[src/rtl/gps_uart_tx_pkg.sv]
// Shared types for the GPS UART transmit path: FSM states, frame constants
// and the bit-period clamp.
package gps_uart_tx_pkg;

    typedef enum logic [2:0] {
        IDLE,
        WAIT_PPS,
        START,
        DATA,
        STOP
    } uart_tx_state_t;

    localparam int UART_DATA_BITS = 8;

    function automatic logic [15:0] clamp_div(input logic [15:0] div,
                                              input logic [15:0] min_div);
        return (div < min_div) ? min_div : div;
    endfunction

endpackage

[src/rtl/gps_uart_tx_if.sv]
// Register-block side of the GPS UART transmitter: byte push port and FIFO status.
interface gps_uart_tx_if #(
    parameter int FIFO_AW = 4
);
    // wr is a one-cycle push strobe with no back-pressure: the byte is taken when
    // !full or when a byte leaves the FIFO in the same cycle; otherwise it is lost
    // and ovf latches until ovf_clr.
    logic               wr;
    logic [7:0]         wr_data;
    logic               ovf_clr;
    logic               full;
    logic               empty;
    logic [FIFO_AW:0]   level;
    logic               ovf;

    modport master (
        output wr, wr_data, ovf_clr,
        input  full, empty, level, ovf
    );

    modport slave (
        input  wr, wr_data, ovf_clr,
        output full, empty, level, ovf
    );

endinterface

[src/rtl/gps_uart_tx_sync_fifo.sv]
// Single-clock FIFO with registered occupancy; head word is read combinationally.
// Also used by the receive path.
module gps_uart_tx_sync_fifo #(
    parameter int WIDTH = 8,
    parameter int AW    = 4
) (
    input  logic             clk,
    input  logic             rst,
    input  logic             push_i,
    input  logic [WIDTH-1:0] push_data_i,
    input  logic             pop_i,
    output logic [WIDTH-1:0] pop_data_o,
    output logic             full_o,
    output logic             empty_o,
    output logic [AW:0]      level_o
);

    localparam logic [AW:0] DEPTH = {1'b1, {AW{1'b0}}};

    logic [WIDTH-1:0] mem_q [2**AW];
    logic [AW-1:0]    wr_ptr_q, wr_ptr_d;
    logic [AW-1:0]    rd_ptr_q, rd_ptr_d;
    logic [AW:0]      level_q, level_d;
    logic             push_ok, pop_ok;

    assign full_o     = (level_q == DEPTH);
    assign empty_o    = (level_q == '0);
    assign level_o    = level_q;
    assign pop_data_o = mem_q[rd_ptr_q];

    // A full FIFO still takes a push when the head leaves in the same cycle.
    assign pop_ok  = pop_i && !empty_o;
    assign push_ok = push_i && (!full_o || pop_ok);

    always_comb begin
        wr_ptr_d = wr_ptr_q;
        rd_ptr_d = rd_ptr_q;
        level_d  = level_q;
        if (push_ok) wr_ptr_d = wr_ptr_q + 1'b1;
        if (pop_ok)  rd_ptr_d = rd_ptr_q + 1'b1;
        case ({push_ok, pop_ok})
            2'b10:   level_d = level_q + 1'b1;
            2'b01:   level_d = level_q - 1'b1;
            default: level_d = level_q;
        endcase
    end

    always_ff @(posedge clk) begin
        if (rst) begin
            wr_ptr_q <= '0;
            rd_ptr_q <= '0;
            level_q  <= '0;
        end else begin
            wr_ptr_q <= wr_ptr_d;
            rd_ptr_q <= rd_ptr_d;
            level_q  <= level_d;
        end
    end

    always_ff @(posedge clk) begin
        if (push_ok) mem_q[wr_ptr_q] <= push_data_i;
    end

endmodule

[src/rtl/gps_uart_tx.sv]
// 8N1 transmitter toward the GPS receiver: FIFO-fed, optionally released by tsc_1pps
// so a queued burst starts on the local second.
module gps_uart_tx
    import gps_uart_tx_pkg::*;
#(
    parameter int FIFO_AW = 4,
    parameter int MIN_DIV = 2
) (
    input  logic            clk,
    input  logic            rst,
    input  logic            ena,
    input  logic [15:0]     baud_div,
    input  logic            pps_align,
    input  logic            tsc_1pps,
    gps_uart_tx_if.slave    bus,
    output logic            busy,
    output logic            txd,
    output logic            txd_t,
    output uart_tx_state_t  dbg_state
);

    localparam logic [15:0] MIN_DIV_W = 16'(MIN_DIV);
    localparam logic [2:0]  LAST_BIT  = 3'(UART_DATA_BITS - 1);

    uart_tx_state_t state_q, state_d;
    logic [15:0]    div_q, div_d;
    logic [15:0]    baud_cnt_q, baud_cnt_d;
    logic [2:0]     bit_cnt_q, bit_cnt_d;
    logic [7:0]     shift_q, shift_d;
    logic           ovf_q, ovf_d;
    logic           pop, start_frame, drop;
    logic [7:0]     head;
    logic [15:0]    div_now;

    gps_uart_tx_sync_fifo #(
        .WIDTH (8),
        .AW    (FIFO_AW)
    ) u_fifo (
        .clk         (clk),
        .rst         (rst),
        .push_i      (bus.wr),
        .push_data_i (bus.wr_data),
        .pop_i       (pop),
        .pop_data_o  (head),
        .full_o      (bus.full),
        .empty_o     (bus.empty),
        .level_o     (bus.level)
    );

    assign div_now = clamp_div(baud_div, MIN_DIV_W);

    // A dropped write wins over a simultaneous clear.
    assign drop  = bus.wr && bus.full && !pop;
    assign ovf_d = drop ? 1'b1 : (bus.ovf_clr ? 1'b0 : ovf_q);

    always_comb begin
        state_d     = state_q;
        div_d       = div_q;
        baud_cnt_d  = baud_cnt_q;
        bit_cnt_d   = bit_cnt_q;
        shift_d     = shift_q;
        pop         = 1'b0;
        start_frame = 1'b0;

        case (state_q)
            IDLE: begin
                if (ena && !bus.empty) begin
                    if (pps_align) state_d = WAIT_PPS;
                    else           start_frame = 1'b1;
                end
            end
            WAIT_PPS: begin
                if (!ena)                         state_d = IDLE;
                else if (tsc_1pps && !bus.empty)  start_frame = 1'b1;
            end
            START: begin
                if (baud_cnt_q == '0) begin
                    state_d    = DATA;
                    baud_cnt_d = div_q - 16'd1;
                    bit_cnt_d  = '0;
                end else begin
                    baud_cnt_d = baud_cnt_q - 16'd1;
                end
            end
            DATA: begin
                if (baud_cnt_q == '0) begin
                    shift_d    = {1'b0, shift_q[7:1]};
                    baud_cnt_d = div_q - 16'd1;
                    if (bit_cnt_q == LAST_BIT) state_d = STOP;
                    else                       bit_cnt_d = bit_cnt_q + 3'd1;
                end else begin
                    baud_cnt_d = baud_cnt_q - 16'd1;
                end
            end
            STOP: begin
                // Chaining straight into the next frame also carries an aligned burst on.
                if (baud_cnt_q == '0) begin
                    if (ena && !bus.empty) start_frame = 1'b1;
                    else                   state_d = IDLE;
                end else begin
                    baud_cnt_d = baud_cnt_q - 16'd1;
                end
            end
            default: state_d = IDLE;
        endcase

        // Bit period is latched here so baud_div changes only affect later frames.
        if (start_frame) begin
            state_d    = START;
            pop        = 1'b1;
            shift_d    = head;
            div_d      = div_now;
            baud_cnt_d = div_now - 16'd1;
        end
    end

    always_ff @(posedge clk) begin
        if (rst) begin
            state_q    <= IDLE;
            div_q      <= MIN_DIV_W;
            baud_cnt_q <= '0;
            bit_cnt_q  <= '0;
            shift_q    <= '0;
            ovf_q      <= 1'b0;
        end else begin
            state_q    <= state_d;
            div_q      <= div_d;
            baud_cnt_q <= baud_cnt_d;
            bit_cnt_q  <= bit_cnt_d;
            shift_q    <= shift_d;
            ovf_q      <= ovf_d;
        end
    end

    always_comb begin
        txd = 1'b1;
        case (state_q)
            START:   txd = 1'b0;
            DATA:    txd = shift_q[0];
            default: txd = 1'b1;
        endcase
    end

    assign busy      = (state_q == START) || (state_q == DATA) || (state_q == STOP);
    assign txd_t     = ~ena;
    assign bus.ovf   = ovf_q;
    assign dbg_state = state_q;

endmodule

[src/flat_wrapper.sv]
// flat-port wrapper written by rule: the top's interface ports become plain ports
module gps_uart_tx_flat import gps_uart_tx_pkg::*;
#(
    parameter int FIFO_AW = 4,
    parameter int MIN_DIV = 2
)
  (clk, rst, ena, baud_div, pps_align, tsc_1pps, busy, txd, txd_t, dbg_state, bus_wr, bus_wr_data, bus_ovf_clr, bus_full, bus_empty, bus_level, bus_ovf);
  gps_uart_tx_if #(.FIFO_AW(FIFO_AW)) bus_i ();
  input  logic clk;
  input  logic rst;
  input  logic ena;
  input  logic [15:0] baud_div;
  input  logic pps_align;
  input  logic tsc_1pps;
  output logic busy;
  output logic txd;
  output logic txd_t;
  output uart_tx_state_t dbg_state;
  input wire logic [$bits(bus_i.wr)-1:0] bus_wr;
  input wire logic [$bits(bus_i.wr_data)-1:0] bus_wr_data;
  input wire logic [$bits(bus_i.ovf_clr)-1:0] bus_ovf_clr;
  output wire logic [$bits(bus_i.full)-1:0] bus_full;
  output wire logic [$bits(bus_i.empty)-1:0] bus_empty;
  output wire logic [$bits(bus_i.level)-1:0] bus_level;
  output wire logic [$bits(bus_i.ovf)-1:0] bus_ovf;
  assign bus_i.wr = bus_wr;
  assign bus_i.wr_data = bus_wr_data;
  assign bus_i.ovf_clr = bus_ovf_clr;
  assign bus_full = bus_i.full;
  assign bus_empty = bus_i.empty;
  assign bus_level = bus_i.level;
  assign bus_ovf = bus_i.ovf;
  gps_uart_tx #(.FIFO_AW(FIFO_AW), .MIN_DIV(MIN_DIV)) u_core (.clk(clk), .rst(rst), .ena(ena), .baud_div(baud_div), .pps_align(pps_align), .tsc_1pps(tsc_1pps), .bus(bus_i), .busy(busy), .txd(txd), .txd_t(txd_t), .dbg_state(dbg_state));
endmodule
[config.mk]
export PLATFORM = asap7
export DESIGN_NAME = gps_uart_tx_flat
export DESIGN_NICKNAME = d
export VERILOG_FILES = /design/src/rtl/gps_uart_tx_pkg.sv /design/src/rtl/gps_uart_tx_if.sv /design/src/rtl/gps_uart_tx_sync_fifo.sv /design/src/rtl/gps_uart_tx.sv /design/src/flat_wrapper.sv
export SDC_FILE = /design/constraint.sdc
export NUM_CORES = 1
export LEC_CHECK = 0
export BUFFER_PORTS_ARGS = -buffer_cell BUFx2_ASAP7_75t_R
export CELL_PAD_IN_SITES_DETAIL_PLACEMENT = 0
export CELL_PAD_IN_SITES_GLOBAL_PLACEMENT = 2
export CORE_MARGIN = 1.5
export CORE_UTILIZATION = 41
export CORNER = WC
export CTS_CLUSTER_DIAMETER = 5
export DETAILED_ROUTE_END_ITERATION = 7
export PLACE_DENSITY = 0.9
export SYNTH_ARGS = -nofsm -noshare
export SYNTH_HDL_FRONTEND = slang
export SYNTH_SLANG_ARGS = --single-unit
[constraint.sdc]
# times in ps, capacitances in fF
create_clock -name clk -period 890 [get_ports clk]
set_input_delay 133.5 -clock clk [delete_from_list [all_inputs] [get_ports clk]]
set_output_delay 133.5 -clock clk [all_outputs]
set_load 2 [all_outputs]
==> results_dict.tcl, run 1 <==
set metrics [dict create \
    htreeDepth 4 \
    max_clock_freq_mhz 1382 \
    clk_pin_slew_ps 29 \
    clock-sinks 192 \
    fin_setup_tns_ps 0 \
    worstRegToRegCells 12 \
    drc 0 \
    die_area_um2 499.3 \
    core_area_um2 370.6 \
    status "complete, no violations" \
    clkLatencyLatePin_ps 132 \
    worstPathRequired_ps 1004 \
    synth-async-reset-ratio_pct 0 \
    dr.pass1.iters 4 \
    wirelength_um 3261 \
    syn_area_per_cell_um2 0.1203 \
    slew_headroom_pct 18.20 \
    cts_tree "done" \
    seq_area_frac_synth_pct 36.49 \
    synth_ff_type "DFFHQNx1" \
    synthXorXnorAreaFrac_pct 3.554 \
    die_h_um 22.34 \
    grt_pass1_vias 9246 \
    rsz0062_at_grt "no" \
    synthTopCellsByArea "DFFHQNx1 (36%), AND3x1 (10%), AO21x1 (8.4%)" \
    postCtsHoldBufs 0 \
    syn_area_um2 153.4 \
    synth_warnings 1 \
    cts_max_path_buffers 2 \
    synth_comb_area_leader "simple AND/OR/NAND/NOR gates" \
    cts_setup_buffers 0 \
    port_buffers 44 \
    max_cap_viol_count 0 \
    path_class "reg -> reg" \
    finalCritPeriodShare_pct 81.32 \
    cts-root-buf "BUFx4" \
    place.gp.congestion 0.5599 \
    synth_fa_ha_area_share_pct 0.1330 \
    antennaDiodeCount 0 \
    dieWidth_um 22.34 \
    synth_top_area_cell "DFFHQNx1" \
    nets 1275 \
    yosysTopAreaCellShare_pct 36.49 \
    ys_types 42 \
    setup_violations 0 \
    worstMarginPinSlew_ps 261.8 \
    initial_core_util_pct 41.40 \
    hold_depth 2 \
    grt_pass1_wl_um 4977 \
    grt_max_degree 54 \
    boundaryPins 45 \
    slew_viol_final 0 \
    cp_slowest_cell "DFFHQNx1" \
    finClkSkew_ps 10.02 \
    synthesis.nets 1307 \
    routedWlPerCell_um 2.333 \
    p_per_area_nw_per_um2 4426 \
    fin_crit_ps 723.7 \
    drtAntennaViolNets 0 \
    cts_made_buffers 17 \
    final_common_cell "DFFHQNx1" \
    overflow 0 \
    multi_input_area_um2 81.43 \
    fillers 1842 \
    netlist_instances 1275 \
    slowest_delay_ps 115 \
    pre_cts_slack_ps 167.0 \
    crit_path_end_kind "flop" \
    ys_ff_latch 192 \
    syn_to_final_growth_pct 4.220 \
    hold_viol_final 0 \
    post_dp_cell_area_um2 153.0 \
    path_cells "AND4x2 > NAND2x2 > INVx3 > OR5x1 > OR2x2 > AO21x1 > INVx1 > FAx1 > OR3x1 > OR4x1 > NAND2x1 > AO21x1" \
    hpwl_um 2120 \
    vias 10920 \
    setup_slack_ps 166.3 \
    drt_first_iter_violations 368 \
    ir_drop_mv 1.494 \
    worstHoldPathType "in -> reg" \
    grtUsageTotal_pct 7.633 \
    routed_via_density 7.808 \
    finish.instance_area_um2 159.9 \
    critical-path-top-cell-by-count "AO21x1" \
    postCtsResizedCells 0 \
    setup.worst_path.start_class "flop" \
    drive_above_1_share_pct 24.12 \
    final_cell_mix "DFFHQNx1 (191), AND3x1 (177), INVx1 (167), AO21x1 (147), NAND2x1 (114)" \
    synth_compound_area_share_pct 23.04 \
    p_leak_uw 2.070 \
    seq_area_um2 56.02 \
    synth-simple-area-share_pct 26.35 \
    rows 71 \
    crit_arrival_ps 838 \
    cp_max_fo 8 \
]
area by class of cell:
class / instances / share of cell area [%]
multi-input cells: 810 / 50.93
flip-flops and latches: 192 / 35.03
inverters: 169 / 4.650
clock buffers: 21 / 2.909
well taps: 142 / 2.590
repair buffers: 53 / 2.471
clock inverters: 11 / 1.422
worst max-delay path, delay by kind of cell (launching register included):
family	cells	cell delay [ps]
AO/OA/AOI/OAI	2	98
adder cells (fa/ha/maj)	1	52
buffers and inverters	2	52
flip-flops	1	115
AND/OR/NAND/NOR	7	388
through the flow:
step           utilization, %  hold slack [ps]  instances  total power [uW]
2_1_floorplan               -            94.61       1275             514.7
3_3_place_gp            41.28            96.39       1366             533.2
3_5_place_dp            41.28            96.33       1366             534.3
4_1_cts                 43.15            53.07       1398             707.7
5_1_grt                 43.15            49.34       1398             727.2
6_report                43.15            58.84       1398             707.7
registers in the layout, indices dropped and copies added (netlist names), named ones only:
register                flops
u_core.dbg_state            3
u_core.u_fifo.rd_ptr_q      4
u_core.bit_cnt_q            3
u_core.shift_q              8
u_core.div_q               16
u_core.baud_cnt_q          16
u_core.u_fifo.level_o       5
u_core.bus.ovf              1
u_core.u_fifo.mem_q       128
u_core.u_fifo.wr_ptr_q      4
report_power, final:
group	internal [uW]	total [uW]	switching [uW]
combinational	128	244	115
clock	94.3	179	84.5
sequential	256	285	28.1
synth_stat cells (16+ instances only):
cell type / n
DFFHQNx1: 192
AND3x1: 177
INVx1: 168
AO21x1: 147
NAND2x1: 114
OA211x2: 99
BUFx2: 85
OR3x1: 54
AND2x2: 27
OA21x2: 27
AND4x1: 20
XOR2x2: 20
AOI21x1: 16
layer usage:
| metal | part of all wire, % | wire [um] | vias up | GRT usage [%] |
|---|---|---|---|---|
| M7 | 0 | 0 | - | 0 |
| M5 | 1.5 | 49 | 0 | 1.428 |
| M2 | 46 | 1516 | 6092 | 20.45 |
| M1 | - | - | 4291 | - |
| M4 | 7.0 | 228 | 44 | 1.693 |
| M6 | 0 | 0 | 0 | 0 |
| M3 | 45 | 1466 | 489 | 13.74 |
worst paths after layout:
check / to / from / slack (ps)
worst max-delay path: u_core.u_fifo.level_o[4] / u_core.u_fifo.level_o[2] / 166
worst min-delay path: u_core.div_q[14] / baud_div[14] / 59
worst max register to register: u_core.u_fifo.level_o[4] / u_core.u_fifo.level_o[2] / 166
worst min register to register: u_core.shift_q[5] / u_core.shift_q[6] / 91
logic make-up after synthesis:
| kind of cell | after synthesis |
|---|---|
| buffers and inverters | 273 |
| adder cells (fa/ha/maj) | 1 |
| flip-flops | 192 |
| AND/OR/NAND/NOR | 443 |
| XOR/XNOR | 34 |
| AO/OA/AOI/OAI | 332 |
No activity file was read; power rests on OpenSTA's default activity.
==> run 2, diff against run 1 <==
--- a/config.mk
+++ b/config.mk
@@ -9,11 +9,11 @@
 export CELL_PAD_IN_SITES_DETAIL_PLACEMENT = 0
 export CELL_PAD_IN_SITES_GLOBAL_PLACEMENT = 2
 export CORE_MARGIN = 1.5
-export CORE_UTILIZATION = 41
+export CORE_UTILIZATION = 37
 export CORNER = WC
 export CTS_CLUSTER_DIAMETER = 5
 export DETAILED_ROUTE_END_ITERATION = 7
-export PLACE_DENSITY = 0.9
+export PLACE_DENSITY = 0.86
 export SYNTH_ARGS = -nofsm -noshare
 export SYNTH_HDL_FRONTEND = slang
 export SYNTH_SLANG_ARGS = --single-unit
==> constraint.sdc (replaced) <==
# times in ps, capacitances in fF
create_clock -name clk -period 650 [get_ports clk]
set_input_delay 97.5 -clock clk [delete_from_list [all_inputs] [get_ports clk]]
set_output_delay 97.5 -clock clk [all_outputs]
set_load 2 [all_outputs]
==> run 2 against run 1 <==
Against the previous run: hold slack worse by 37 ps; sequential cell count is the same; total power increased by 36%; sequential power grew 34%; largest power group unchanged; maximum frequency is 14% higher; count of clock-buffer cells in the layout rose by 4; routed wire length up 1.1%; cell count increased by 2.1%.
==> results_dict.tcl, run 2 (synthesis results as in run 1) <==
set metrics [dict create \
    wirelength_um 3298 \
    combPwrFrac_pct 36.1 \
    place.gp.congestion 0.5609 \
    largest_register "u_core.u_fifo.mem_q" \
    crit_buf_inv 0 \
    postCtsHoldBufs 0 \
    port_buffers 44 \
    dr.pass1.iters 4 \
    grt_pass1_vias 9342 \
    hold_depth 2 \
    worstRegToRegCells 6 \
    path_cells "AND5x2 > AND5x2 > AND3x1 > OA31x2 > NAND2x1 > AO21x1" \
    clkLatencyLatePin_ps 131 \
    htreeDepth 4 \
    max_cap_viol_count 0 \
    grt_pass1_wl_um 5029 \
    clk_pin_slew_ps 28 \
    worstHoldPathType "in -> reg" \
    postCtsResizedCells 0 \
    finalCritPeriodShare_pct 97.62 \
    drc 0 \
    cp_slowest_cell "OA31x2" \
    wl_m3_um 1479 \
    setup.worst_path.start_class "flop" \
    path_delay_family "simple AND/OR/NAND/NOR gates" \
    critical-path-top-cell-by-count "AND5x2" \
    holdPathEnd "u_core.div_q[5]" \
    cts-root-buf "BUFx4" \
    core_area_um2 405.7 \
    setup_violations 0 \
    max_clock_freq_mhz 1576 \
    grt_max_degree 47 \
    drt_first_iter_violations 324 \
    wl_m4_um 230 \
    cts_made_buffers 17 \
    p_per_area_nw_per_um2 5962 \
    hpwl_um 2247 \
    antennaDiodeCount 0 \
    status "complete, no violations" \
    post-route-util_pct 39.69 \
    rsz0062_at_grt "yes" \
    clockPowerShare_pct 24.0 \
    sw_frac_of_total_pct 31.74 \
    overflow 0 \
    reg2reg_slack_ps 15 \
    crit_path_end_kind "flop" \
    final_common_cell "DFFHQNx1" \
    fin_cells 1427 \
    crit_arrival_ps 756 \
    vias 10860 \
    p_int_uw 653.0 \
    dieWidth_um 23.36 \
    routedWlPerCell_um 2.311 \
    worstPathRequired_ps 771 \
    wl_m2_um 1542 \
    fillers 1995 \
    power_switching_uw 304.6 \
    slowest_delay_ps 124 \
    fin_crit_ps 634.5 \
    slew_viol_final 0 \
    worstMarginPinSlew_ps 261.2 \
    worstReg2RegEnd "u_core.u_fifo.mem_q[8][3]" \
    hold_viol_final 0 \
    ir_drop_mv 1.982 \
    boundaryPins 45 \
    hold_path.startpoint "baud_div[5]" \
    seq_power_share_pct 39.9 \
    drive_above_1_share_pct 25.57 \
    clock-sinks 192 \
    cts_tree "done" \
    die_h_um 23.36 \
    cp_max_fo 27 \
    slew_headroom_pct 18.38 \
    largest_reg_flops 128 \
    timing.rr.start "u_core.baud_cnt_q[3]" \
    finClkSkew_ps 9.007 \
    cts_max_path_buffers 2 \
    initial_core_util_pct 37.82 \
    numPlacedInstances 1394 \
    p_leak_uw 2.107 \
    path_class "reg -> reg" \
    nets 1298 \
    drtAntennaViolNets 0 \
    syn_to_final_growth_pct 4.932 \
    routed_via_density 7.608 \
    final_cell_mix "DFFHQNx1 (191), AND3x1 (177), INVx1 (166), AO21x1 (147), NAND2x1 (114)" \
    rows 74 \
    top_regs "u_core.u_fifo.mem_q x128, u_core.baud_cnt_q x16, u_core.div_q x16" \
    grtUsageTotal_pct 7.241 \
    die_area_um2 545.8 \
]
run 2: per-layer routing:
metal	global-route usage, %	share of wire (%)	up-vias
M7	0	0	-
M6	0	0	0
M5	1.313	1.4	0
M4	1.655	7.0	44
M3	12.97	45	478
M2	19.53	47	5998
M1	-	-	4336
run 2: power by group through the flow:
stage	Sequential (uW)	Clock, uW	Combinational [uW]
after global routing	386	241	363
after global placement	393	0	343
after CTS	383	232	345
after detailed placement	393	0	344
after floorplan	388	0	316
final	383	230	347
run 2: repair_timing:
action,in CTS,in global routing
hold endpoints to repair,0,0
endpoints found under the setup margin,0,26
setup buffers,0,1
run 2: final cells by class:
cell class	count	area, um2	area share (%)
Multi-Input combinational cell	810	81.43	50.58
Sequential cell	192	56.02	34.79
Inverter	169	7.450	4.628
Timing Repair Buffer	76	5.861	3.641
Clock buffer	25	4.768	2.961
Tap cell	148	4.316	2.681
Clock inverter	7	1.152	0.7155
run 2: worst max-delay path by stage:
stage | cells after the start | slack (ps) | to | from
after floorplan | 15 | -30 | u_core.u_fifo.level_o[4] | u_core.u_fifo.level_o[2]
after global placement | 12 | 33 | u_core.u_fifo.level_o[4] | u_core.u_fifo.level_o[3]
after detailed placement | 12 | 25 | u_core.u_fifo.level_o[4] | u_core.u_fifo.level_o[3]
after CTS | 7 | 24 | u_core.u_fifo.mem_q[15][2] | u_core.baud_cnt_q[3]
after global routing | 6 | -1 | u_core.u_fifo.mem_q[6][6] | u_core.baud_cnt_q[3]
final | 6 | 15 | u_core.u_fifo.mem_q[8][3] | u_core.baud_cnt_q[3]
run 2: stage by stage:
stage	hold WS [ps]	power, uW	worst slack [ps]	cell area, um2	setup TNS [ps]
2_1_floorplan	94.61	704.1	-30.27	153.5	-30.27
3_3_place_gp	96.39	736.3	32.66	155.0	0
3_5_place_dp	96.25	737.1	24.82	155.0	0
4_1_cts	16.37	960.2	23.82	160.9	0
5_1_grt	11.80	989.3	-0.9776	161.0	-4.761
6_report	21.83	959.8	15.47	161.0	0
